--- src/rtl/rsqrt_nr_job_scheduler.sv ---
// Round-robin job scheduler sharing one iterative Newton-Raphson rsqrt datapath.
// Runs ITERATION+1 passes per job and returns the final estimate tagged with its requester.
module rsqrt_nr_job_scheduler #(
  parameter int unsigned WL        = 24,
  parameter int unsigned NREQ      = 4,
  parameter int unsigned IDW       = 2,
  parameter int unsigned ITERATION = 1,
  parameter int unsigned PASS_LAT  = 3
) (
  input  logic                 CLK,
  input  logic                 RST,
  input  logic [NREQ-1:0]      req_valid,
  output logic [NREQ-1:0]      req_ready,
  input  logic [NREQ*WL-1:0]   req_data,
  output logic                 rsp_valid,
  input  logic                 rsp_ready,
  output logic [WL-1:0]        rsp_data,
  output logic [IDW-1:0]       rsp_id,
  output logic                 rsp_err,
  output logic                 dp_ce,
  output logic                 dp_start,
  output logic                 dp_sel,
  output logic [WL-1:0]        dp_x,
  output logic [WL-1:0]        dp_fb,
  input  logic [WL-1:0]        dp_y,
  output logic                 busy
);

  localparam int unsigned PCW = (ITERATION > 0) ? $clog2(ITERATION + 1) : 1;
  localparam int unsigned WCW = (PASS_LAT > 1) ? $clog2(PASS_LAT) : 1;

  localparam logic [1:0] S_IDLE  = 2'd0;
  localparam logic [1:0] S_ISSUE = 2'd1;
  localparam logic [1:0] S_WAIT  = 2'd2;
  localparam logic [1:0] S_RESP  = 2'd3;

  logic [1:0]     state_q, state_d;
  logic [IDW-1:0] ptr_q, ptr_d;
  logic [PCW-1:0] pass_q, pass_d;
  logic [WCW-1:0] wait_q, wait_d;
  logic           rsp_valid_q, rsp_valid_d;
  logic [WL-1:0]  rsp_data_q, rsp_data_d;
  logic [IDW-1:0] rsp_id_q, rsp_id_d;
  logic           rsp_err_q, rsp_err_d;
  logic           dp_ce_q, dp_ce_d;
  logic           dp_start_q, dp_start_d;
  logic           dp_sel_q, dp_sel_d;
  logic [WL-1:0]  dp_x_q, dp_x_d;
  logic [WL-1:0]  dp_fb_q, dp_fb_d;
  logic           busy_q, busy_d;

  logic [WL-1:0]  req_op [NREQ];
  logic           grant_found;
  logic [IDW-1:0] grant_idx;

  function automatic logic [IDW-1:0] idx_add(input logic [IDW-1:0] base, input int unsigned off);
    int unsigned sum;
    sum = 32'(base) + off;
    return IDW'(sum % NREQ);
  endfunction

  for (genvar g = 0; g < NREQ; g++) begin : g_op
    assign req_op[g] = req_data[g*WL +: WL];
  end

  // First valid requester at or above the pointer, wrapping around.
  always_comb begin
    grant_found = 1'b0;
    grant_idx   = '0;
    for (int unsigned i = 0; i < NREQ; i++) begin
      if (!grant_found && req_valid[idx_add(ptr_q, i)]) begin
        grant_found = 1'b1;
        grant_idx   = idx_add(ptr_q, i);
      end
    end
  end

  always_comb begin
    state_d    = state_q;
    ptr_d      = ptr_q;
    pass_d     = pass_q;
    wait_d     = wait_q;
    rsp_data_d = rsp_data_q;
    rsp_id_d   = rsp_id_q;
    rsp_err_d  = rsp_err_q;
    dp_sel_d   = dp_sel_q;
    dp_x_d     = dp_x_q;
    dp_fb_d    = dp_fb_q;
    req_ready  = '0;

    case (state_q)
      S_IDLE: begin
        if (grant_found && !RST) begin
          req_ready[grant_idx] = 1'b1;
          dp_x_d   = req_op[grant_idx];
          rsp_id_d = grant_idx;
          ptr_d    = idx_add(grant_idx, 1);
          pass_d   = '0;
          // Unnormalised operand bypasses the datapath entirely.
          if (!req_op[grant_idx][WL-1]) begin
            rsp_data_d = '1;
            rsp_err_d  = 1'b1;
            state_d    = S_RESP;
          end else begin
            state_d = S_ISSUE;
          end
        end
      end
      S_ISSUE: begin
        wait_d  = '0;
        state_d = S_WAIT;
      end
      S_WAIT: begin
        wait_d = wait_q + WCW'(1);
        if (wait_q == WCW'(PASS_LAT - 1)) begin
          dp_fb_d = dp_y;
          if (pass_q == PCW'(ITERATION)) begin
            rsp_data_d = dp_y;
            rsp_err_d  = 1'b0;
            state_d    = S_RESP;
          end else begin
            pass_d  = pass_q + PCW'(1);
            state_d = S_ISSUE;
          end
        end
      end
      default: begin
        if (rsp_ready) state_d = S_IDLE;
      end
    endcase

    // Registered outputs track the state being entered so they align with it.
    rsp_valid_d = (state_d == S_RESP);
    dp_start_d  = (state_d == S_ISSUE);
    dp_ce_d     = (state_d == S_ISSUE) || (state_d == S_WAIT);
    busy_d      = (state_d != S_IDLE);
    if (state_d == S_ISSUE) dp_sel_d = (pass_d != '0);
  end

  always_ff @(posedge CLK) begin
    if (RST) begin
      state_q     <= S_IDLE;
      ptr_q       <= '0;
      pass_q      <= '0;
      wait_q      <= '0;
      rsp_valid_q <= 1'b0;
      rsp_data_q  <= '0;
      rsp_id_q    <= '0;
      rsp_err_q   <= 1'b0;
      dp_ce_q     <= 1'b0;
      dp_start_q  <= 1'b0;
      dp_sel_q    <= 1'b0;
      dp_x_q      <= '0;
      dp_fb_q     <= '0;
      busy_q      <= 1'b0;
    end else begin
      state_q     <= state_d;
      ptr_q       <= ptr_d;
      pass_q      <= pass_d;
      wait_q      <= wait_d;
      rsp_valid_q <= rsp_valid_d;
      rsp_data_q  <= rsp_data_d;
      rsp_id_q    <= rsp_id_d;
      rsp_err_q   <= rsp_err_d;
      dp_ce_q     <= dp_ce_d;
      dp_start_q  <= dp_start_d;
      dp_sel_q    <= dp_sel_d;
      dp_x_q      <= dp_x_d;
      dp_fb_q     <= dp_fb_d;
      busy_q      <= busy_d;
    end
  end

  assign rsp_valid = rsp_valid_q;
  assign rsp_data  = rsp_data_q;
  assign rsp_id    = rsp_id_q;
  assign rsp_err   = rsp_err_q;
  assign dp_ce     = dp_ce_q;
  assign dp_start  = dp_start_q;
  assign dp_sel    = dp_sel_q;
  assign dp_x      = dp_x_q;
  assign dp_fb     = dp_fb_q;
  assign busy      = busy_q;

endmodule

--- config.mk ---
export PLATFORM = ihp-sg13g2
export DESIGN_NAME = rsqrt_nr_job_scheduler
export DESIGN_NICKNAME = d
export VERILOG_FILES = /design/src/rtl/rsqrt_nr_job_scheduler.sv
export SDC_FILE = /design/constraint.sdc
export NUM_CORES = 1
export LEC_CHECK = 0
export ABC_AREA = 1
export BUFFER_PORTS_ARGS = -buffer_cell sg13g2_buf_2
export CAP_MARGIN = 20
export CORE_UTILIZATION = 54
export CTS_CLUSTER_SIZE = 6
export DETAILED_ROUTE_END_ITERATION = 8
export GPL_ROUTABILITY_DRIVEN = 0
export PLACE_DENSITY = 0.92
export SKIP_CTS_REPAIR_TIMING = 1
export SKIP_LAST_GASP = 1
export SLEW_MARGIN = 20
export SYNTH_ARGS = -nofsm -noshare
export SYNTH_HDL_FRONTEND = slang
export SYNTH_SLANG_ARGS = --single-unit
--- constraint.sdc ---
create_clock -name CLK -period 3.9 [get_ports CLK]
set_input_delay 0.39 -clock CLK [delete_from_list [all_inputs] [get_ports CLK]]
set_output_delay 0.39 -clock CLK [all_outputs]
set_load 0.005 [all_outputs]
# [Word-level counts from Yosys, hierarchy flattened]
# Index checks and enable logic that the tools add are counted.
[op_classes] addsub=6 n_lt_le_gt_ge=7 n_eq_ne=10 muxes=44 n_bitwise=1 reduce_logical=17
[ops] cell="$mux 24" count=6
[ops] cell="$bmux 24 s2" count=1
[ops] cell="$pmux 24 s2" count=1
[ops] cell="$mux 2" count=9
[ops] cell="$mux 1" count=16
[ops] cell="$lt 2x3->1 const B" count=5
[ops] cell="$bmux 1 s2" count=4
[ops] cell="$eq 2x2->1 const B" count=4
[ops] cell="$mux 4" count=2
[ops] cell="$ne 2x2->1 const B" count=4
[ops] cell="$add 2x1->2 const B" count=3
[ops] cell="$pmux 2 s3" count=1
[ops] cell="$reduce_bool 2->1" count=3
[ops] cell="$logic_and 1x1->1" count=5
[ops] cell="$reduce_and 5->1" count=1
[ops] cell="$add 2x2->2 const B" count=2
[ops] cell="$eq 2x1->1 const B" count=2
[ops] cell="$logic_not 1->1" count=4
[ops] cell="$pmux 1 s2" count=2
[ops] cell="$pmux 2 s2" count=1
[ops] cell="$reduce_and 2->1" count=2
[ops] cell="$ge 3x3->1 const B" count=1
[ops] cell="$not 2->3" count=1
[ops] cell="$demux 1 s2" count=1
[ops] cell="other kinds (4)" count=4
[word_totals] regBits=87 elab_cells=99

# [Logic depth before layout (Yosys ltp)]
# Gate-level depths: netlist of the first run.
[depth] word_depth=21 ltp_mapped=21

# [Worst setup path before layout of the first run]
# Ideal clock, no wire load.
[synth_timing] kind="input to register" start="input port req_valid[3]" end="register rsp_data_q[19], in the netlist rsp_data[19]" arrival_time_ps=1583 required_ps=3781 slack_ps=2199 stages=20 path_cell_list="inv_1 nand2_1 nand2_1 nor2b_1 nor2_1 nand2_1 nand3_1 nand2_1 buf_4 nor2_2 nand2_2 nor2b_2 nand2_2 nand2_2 buf_8 nand2_2 buf_8 nand2_2 nand2_2 nor2b_2"
[synth_via] elab_chain_cells=18 elab_cells_between_ends=30 cone_classes="2 x eq/ne; 19 x mux; 1 x bitwise; 8 x reduce/logical"
[synth_rtl] item="start, declared" line="12" rtl="input logic [NREQ-1:0] req_valid,"
[synth_rtl] item="$bmux 1 s2" line="71" rtl="if (!grant_found && req_valid[idx_add(ptr_q, i)]) begin"
[synth_rtl] item="$mux 1 (not written as such)" line="71"
[synth_rtl] item="$mux 1" line="71"
[synth_rtl] item="$logic_not 1->1" line="71"
[synth_rtl] item="$logic_and 1x1->1" line="71"
[synth_rtl] item="$mux 1" line="71"
[synth_rtl] item="$logic_not 1->1" line="71"
[synth_rtl] item="$logic_and 1x1->1" line="71"
[synth_rtl] item="$mux 1" line="71"
[synth_rtl] item="$logic_not 1->1" line="71"
[synth_rtl] item="$logic_and 1x1->1" line="71"
[synth_rtl] item="$mux 2" line="71"
[synth_rtl] item="$not 2->3 (not written as such)" line="100" rtl="if (!req_op[grant_idx][WL-1]) begin"
[synth_rtl] item="$bmux 24 s2" line="100"
[synth_rtl] item="$mux 24 (not written as such) (2 in series)" line="100"
[synth_rtl] item="$ne 2x2->1 (no source line)"
[synth_rtl] item="$reduce_and 5->1 (no source line) (*)"
[synth_rtl] item="end signal, assigned" line="162" rtl="rsp_data_q <= rsp_data_d;"
[synth_rtl] item="end, declared" line="42" rtl="logic [WL-1:0] rsp_data_q, rsp_data_d;"
# Mark *: on every way between the ends. The rest lies on a longest branch, timed or not. The select of a mux whose other input is x is not followed.
# A chain may end at the register's enable or synchronous reset.

# [Worst setup path after layout of the first run]
[layout_timing] start="register ptr_q[0]" end="register rsp_data_q[13], in the netlist rsp_data[13]"
[layout_via] elab_chain_cells=18 elab_cells_between_ends=33 cone_classes="3 x add/sub; 2 x eq/ne; 19 x mux; 1 x bitwise; 8 x reduce/logical"
[layout_rtl] item="start, declared" line="38" rtl="logic [IDW-1:0] ptr_q, ptr_d;"
[layout_rtl] item="start signal, assigned" line="158" rtl="ptr_q <= ptr_d;"
[layout_rtl] item="branches (longest 17 deep; another with $add 2x1->2)"
[layout_rtl] item="$reduce_and 5->1 (no source line) (*)"
# Mark *: on every way between the ends. The select of a mux whose other input is x is not followed.

==> results.md, run 1 <==
* Status: finished with violations
* Failing checks: fanout limit
* Worst path cell trace: buf_1 -> inv_4 -> nand2_1 -> nand2_2 -> inv_1 -> nand2_1 -> nor2_1 -> nand2_1 -> nand3_1 -> nand2_1 -> buf_1 -> nor2_2 -> nand2_2 -> nor2b_2 -> nand2_2 -> nand2_2 -> nand2_2 -> buf_1 -> buf_1 -> nand2_2 -> nand2_2 -> nor2b_2
* CP top delay family: simple AND/OR/NAND/NOR gates
* Cells after synthesis at 598
* Starting Density at 0.555
* Final net count at roughly 1,100
* PnR Total Power at about 3.6 mW
* Synthesized area at 0.00877 mm2
* Total Wirelength at 21,100 um
* Seq/Total Area, Yosys at 0.486
* Wire length per cell at around 23 um
* Final HPWL DP at approximately 17,000 um
* CP Buf/Inv Count at 6
* Fin. Hold Viols at 0
* Total GRT Usage at 0.108
* Most frequent cell after synthesis: dfrbpq_1
* Area delta synth->final at 34.0%
* 1st-iter DRT viols at 309
* Final setup viols at 0
* Row cnt at 33
* Wire length on Metal2 at between 10,000 and 15,000 um
* Sequential share of power at 0.460
* RSZ-0062 raised after global routing: no
* # clock sinks at 87
* Port bufs at 210
* Period minus WS final at 2400 ps
* CP Class: reg -> reg
* Worst-Margin Slew at about 250 ps
* GRT overflow at 0
* Largest stage delay, worst path at 250 ps
* Clock Skew at about 7.5 ps
* First-pass GRT wire length at about 32,000 um
* Core Box Area at between 0.015 and 0.02 mm2
* Fmax at roughly 420 MHz
* Pint at 2.47 mW
* Slew Limit Fails at 0
* CP max stage cell: buf_1
* Yosys cell types at 28
* Syn. warnings at 1
* Leakage at between 300 and 400 nW
* Clock Tree Root: buf_4
* Clk network pwr share at 0.151
* Die span in y at 162 um
* Area leader, netlist: dfrbpq_1
* HP Class: in -> reg
* Max-fanout violation count at 1
* Max-cap violations at 0
* Synth top area share at 0.486
* Switching share of power at 0.320
* Initial antenna violation count at 0
* Fraction of layout cells with a size suffix above 1 at 0.321
* Synth Flop Type: dfrbpq_1
* WL Metal4 at between 400 and 500 um
* Vias in the first global route at between 5,000 and 6,000
* Via density at between 5 and 6
* Routed Metal3 length at 9880 um
* Setup TNS at 0 ps
* H-Tree Depth at 4
* Worst path required time at a little over 4000 ps
* Tap cells at 0
* Max-slew headroom at 0.901
* Crit path DAT at roughly 2600 ps
* Post-route antenna net violation count at 0
* Max IR drop VDD at ~0.0038 V
* Cell Pwr Density at about 310 mW/mm2
* Startpoint Class: flip-flop
* Max FO, Critical Path at 8
* Drt pass-1 iters at 4
* Largest net degree at the start of global routing at 17
* Final Cycle Share at 0.616
* Residual DRC at 0
* Synth area leaders: dfrbpq_1 (49%), a21oi_1 (6.7%), nand2_2 (5.7%)
* Post-synth top cells: dfrbpq_1 (87), a21oi_1 (65), inv_1 (64)
* Clock transition at the registers of the reported paths at 40 ps
* Worst skew pair latency at 330 ps
* CP endpoint kind: flip-flop
* Flops & latches, synth at between 80 and 90
* Psw at about 1.2 mW
* CP most frequent cell: nand2_2
* Combinational Power Share at 0.390
* Die Area at between 0.02 and 0.03 mm2
* CTS tree: built
* Die width at approximately 160 um
* Post-Syn Area per Cell at between 10 and 15 um2
* Via count at 4,818
* Max Buffers Root-to-Sink at 2
* I/O pin count at ~210
* N_diodes at 0
* Num CTS Buffers at 17
## logic make-up (layout without fill, tap and decap cells)
family	Yosys count	after routing	synth area share
AO/OA/AOI/OAI	157	157	0.175
XOR/XNOR	3	3	0.00497
buffers and inverters	108	358	0.0871
flip-flops	87	87	0.486
other	1	87	0.000828
AND/OR/NAND/NOR	242	242	0.246
## power groups by stage
| stage | logic, mW | registers (mW) | clock network (mW) |
|---|---|---|---|
| global route | 1.57 | 1.70 | 0.593 |
| finish | 1.42 | 1.67 | 0.548 |
| CTS | 1.41 | 1.67 | 0.557 |
| floorplan | 0.937 | 1.67 | 0 |
| global placement | 1.37 | 1.68 | 0 |
| detailed placement | 1.40 | 1.68 | 0 |
## stage by stage
step | hold slack (ps) | worst slack (ps) | cell area [um2] | util | std cells
6_report | 266 | 1500 | 11700 | 0.743 | 934
4_1_cts | 253 | 1500 | 11700 | 0.743 | 934
5_1_grt | 252 | 1200 | 11700 | 0.743 | 934
3_5_place_dp | 278 | 1540 | 11300 | 0.715 | 908
2_1_floorplan | 273 | 2200 | 9390 | - | 684
3_3_place_gp | 274 | 1620 | 11300 | 0.715 | 908
## final cells by class
cell class / instances / area [um2]
Clock buffer: 17 / 392
Clock inverter: 9 / 49.0
Fill cell: 754 / 4060
Inverter: 67 / 374
Multi-Input combinational cell: 402 / 3740
Sequential cell: 87 / 4260
Tie cell: 87 / 631
Timing Repair Buffer: 265 / 2300
## final timing paths
kind / endpoint / slack (ps) / depth (start not counted) / start
setup reg to reg: rsp_data[13] / 1500 / 22 / ptr_q[0]
hold reg to reg: dp_fb[4] / 290 / 2 / dp_fb[4]
setup / recovery: rsp_data[13] / 1500 / 22 / ptr_q[0]
hold / removal: dp_fb[8] / 270 / 3 / dp_y[8]
## flip-flops by register name, summed over array words and instances, names as in the netlist, 2 cells and up
register / flops
wait_q: 2
ptr_q: 2
rsp_id: 2
state_q: 2
dp_x: 24
rsp_data: 24
dp_fb: 24
## metal layers
layer,up-vias,GRT usage,share of wire
Metal4,0,0.00155,0.022
Metal5,-,0,0
Metal3,109,0.180,0.47
Metal2,2101,0.256,0.51
Metal1,2608,-,-
## layout by cell type, fill, tap and decap left out
master	n
nand2b_1	1
a21o_1	1
nor3_1	1
nand2_2	46
xor2_1	2
a21oi_2	1
nor2b_2	21
o21ai_1	53
nor2b_1	11
buf_4	1
nand3_1	33
and2_1	15
tiehi	87
inv_4	1
nand2_1	62
xnor2_1	1
a22oi_1	28
a21oi_1	65
inv_1	73
dfrbpq_1	87
nor2_1	49
a221oi_1	9
buf_8	16
nand4_1	1
nor2_2	2
buf_1	55
buf_2	210
inv_2	2
## worst min-delay path, stage by stage
cell	delay, ps
buf_2	60
o21ai_1	80
a21oi_1	30
No activity file was read; power rests on OpenSTA's default activity.
==> run 2, diff against run 1 <==
--- a/config.mk
+++ b/config.mk
@@ -8,11 +8,11 @@
 export ABC_AREA = 1
 export BUFFER_PORTS_ARGS = -buffer_cell sg13g2_buf_2
 export CAP_MARGIN = 20
-export CORE_UTILIZATION = 54
+export CORE_UTILIZATION = 46
 export CTS_CLUSTER_SIZE = 6
 export DETAILED_ROUTE_END_ITERATION = 8
 export GPL_ROUTABILITY_DRIVEN = 0
-export PLACE_DENSITY = 0.92
+export PLACE_DENSITY = 0.84
 export SKIP_CTS_REPAIR_TIMING = 1
 export SKIP_LAST_GASP = 1
 export SLEW_MARGIN = 20
==> constraint.sdc (replaced) <==
create_clock -name CLK -period 2.2 [get_ports CLK]
set_input_delay 0.22 -clock CLK [delete_from_list [all_inputs] [get_ports CLK]]
set_output_delay 0.22 -clock CLK [all_outputs]
set_load 0.005 [all_outputs]
==> run 2 against run 1 <==
  * The run still ends with fanout limit unresolved
  * Clock power rose by 76%
  * Register-to-register slack got worse by 1300 ps
  * Combinational power rose by 75%
  * Cell count rose by 0.32%
  * Critical endpoint is now req_ready[1]
  * Sequential power rose by 77%
  * Via count fell by 2.1%
  * Power rose by 77%
  * Routed wire length fell by 1.1%
  * Final area rose by 0.26%
==> results.md, run 2 (synthesized netlist as in run 1, its figures left out) <==
* Status: finished with violations (unchanged)
* Failing checks: fanout limit (unchanged)
* CP max stage cell: dfrbpq_1 (was buf_1)
* Initial antenna violation count at 0 (unchanged)
* Max-cap violations at 0 (unchanged)
* Die width at 173 um (was 162 um)
* Total Wirelength at 20,900 um (was 21,100 um)
* RSZ-0062 raised after global routing: no (unchanged)
* Crit path DAT at 1760 ps (was 2620 ps)
* Core Box Area at 0.0187 mm2 (was 0.0158 mm2)
* Post-Place Cell Area at 0.0113 mm2 (about the same)
* R2R Path End: dp_x[12] (was rsp_data[13])
* Final setup viols at 0 (unchanged)
* Final Cycle Share at 0.902
* Largest net degree at the start of global routing at 17 (unchanged)
* CP Buf/Inv Count at 4 (was 6)
* Port bufs at 210 (unchanged)
* Wire length per cell at 22.3 um (was 22.6 um)
* Largest stage delay, worst path at 250 ps (about the same)
* Via count at 4,716 (was 4,818)
* CTS tree: built (unchanged)
* Area delta synth->final at 34.3% (was 34.0%)
* Post-Layout Inst Area at 0.0118 mm2 (was 0.0117 mm2)
* Most frequent cells in the layout: buf_2 (213), dfrbpq_1 (87), tiehi (87) (was buf_2 (210), dfrbpq_1 (87), tiehi (87))
* Worst path required time at 1980 ps (was 4120 ps)
* Cell Pwr Density at 545 mW/mm2 (was 310 mW/mm2)
* Drt pass-1 iters at 5 (was 4)
* Total GRT Usage at 0.0926 (was 0.108)
* Final HPWL DP at 17,200 um (was 17,500 um)
* Clock Tree Root: buf_4 (unchanged)
* Fill cell count at 1,039 (was 754)
* R2R Setup Slk at 240 ps (was 1500 ps)
* Post-route antenna net violation count at 0 (unchanged)
* Clock transition at the registers of the reported paths at 40 ps (about the same)
* Worst path cell trace: buf_2 -> nand2_1 -> a21oi_1 -> nor2_1 -> nor2_1 -> nand3_1 -> nor2_2 -> buf_1 -> inv_1 -> nor2_1 -> buf_2 (was buf_1 -> inv_4 -> nand2_1 -> nand2_2 -> inv_1 -> nand2_1 -> nor2_1 -> nand2_1 -> nand3_1 -> nand2_1 -> buf_1 -> nor2_2 -> nand2_2 -> nor2b_2 -> nand2_2 -> nand2_2 -> nand2_2 -> buf_1 -> buf_1 -> nand2_2 -> nand2_2 -> nor2b_2)
* Setup TNS at 0 ps (unchanged)
* Max Buffers Root-to-Sink at 2 (unchanged)
* # clock sinks at 87 (unchanged)
* Startpoint Class: flip-flop (unchanged)
* Leading cell type in the layout, fill and taps excluded: buf_2 (unchanged)
* Worst Hold Launch: dp_y[0] (was dp_y[8])
* Via density at 5.03 (was 5.16)
* Leakage at 497 nW (was 328 nW)
* H-Tree Depth at 4 (unchanged)
* Max-slew headroom at 0.893 (was 0.901)
* Starting Density at 0.468 (was 0.555)
* N_diodes at 0 (unchanged)
* Worst skew pair latency at 340 ps (was 330 ps)
* HP Class: in -> reg (unchanged)
* First-pass GRT wire length at 32,000 um (was 32,500 um)
* Slew Limit Fails at 0 (unchanged)
* I/O pin count at 211 (unchanged)
* Min-Delay Endpoint: dp_fb[0] (was dp_fb[8])
* CP most frequent cell: nor2_1 (was nand2_2)
* Max FO, Critical Path at 7 (was 8)
* Fraction of layout cells with a size suffix above 1 at 0.324 (was 0.321)
* Worst r2r path cells at 13 (was 22)
* Die Area at 0.0300 mm2 (was 0.0264 mm2)
* Max-fanout violation count at 1 (unchanged)
* GRT overflow at 0 (unchanged)
* R2r startpoint: ptr_q[0] (unchanged)
* Num CTS Buffers at 17 (unchanged)
* CP Class: reg -> out (was reg -> reg)
* Residual DRC at 0 (unchanged)
* Clock Skew at 5.06 ps (was 7.52 ps)
* CP endpoint kind: primary output (was flip-flop)
* Hold Path Depth at 3 (unchanged)
* Vias in the first global route at 4,889 (was 5,117)
* Fin. Hold Viols at 0 (unchanged)
* Max IR drop VDD at 0.0103 V (was 0.00378 V)
* Final net count at 1,057 (was 1,054)
* Die span in y at 173 um (was 162 um)
* Fmax at about 500 MHz
* 1st-iter DRT viols at 189 (was 309)
* Worst-Margin Slew at 268 ps (was 248 ps)
* CP top delay family: simple AND/OR/NAND/NOR gates (unchanged)
* Row cnt at 36 (was 33)
* Tap cells at 0 (unchanged)
* Period minus WS final at a little under 2000 ps
[run 2: cell count changes in the layout (fill, tap and decap cells not counted), sizes merged]
cell	previous run	this run
buf	282	285
[run 2: layout make-up]
type,count,area (um2),share of cell area
inverters,67,374,0.0317
clock inverters,9,49.0,0.00416
repair buffers,268,2330,0.198
tie cells,87,631,0.0536
multi-input cells,402,3740,0.317
flip-flops and latches,87,4260,0.362
clock buffers,17,392,0.0333
[run 2: report_power, final]
group / switching [mW] / internal, mW / total, mW
clock network: 0.405 / 0.560 / 0.966
logic: 1.46 / 1.04 / 2.49
registers: 0.162 / 2.80 / 2.96
total: 2.02 / 4.40 / 6.42
[run 2: worst min-delay path: cells and delay by family]
family                 cells  cell delay (ps)
buffers and inverters      1               60
AO/OA/AOI/OAI              2              110
[run 2: per-stage QoR]
stage	std cells	hold WS (ps)	total power [mW]	util	setup slack, ps
floorplan	684	273	4.63	-	579
global placement	911	274	5.43	0.605	174
detailed placement	911	277	5.47	0.605	164
CTS	937	77.2	6.47	0.628	103
global route	937	56.9	6.84	0.628	5.89
finish	937	96.7	6.42	0.628	216
[run 2: routing by layer]
metal	track usage	wire length [um]	up-vias	part of all wire
Metal1	-	-	2604	-
Metal2	0.222	10500	2028	0.51
Metal3	0.155	9910	84	0.48
Metal4	0	401	0	0.019
Metal5	0	0	-	0
[run 2: worst max path at each step]
stage              from           end  slack [ps]  depth (start not counted)
2_1_floorplan  ptr_q[0]  rsp_data[19]         580                         19
3_3_place_gp   ptr_q[0]      dp_x[16]         170                         14
3_5_place_dp   ptr_q[0]      dp_x[16]         160                         14
4_1_cts        ptr_q[0]  req_ready[1]         100                         12
5_1_grt        ptr_q[0]  req_ready[1]           6                         11
6_report       ptr_q[0]  req_ready[1]         220                         11
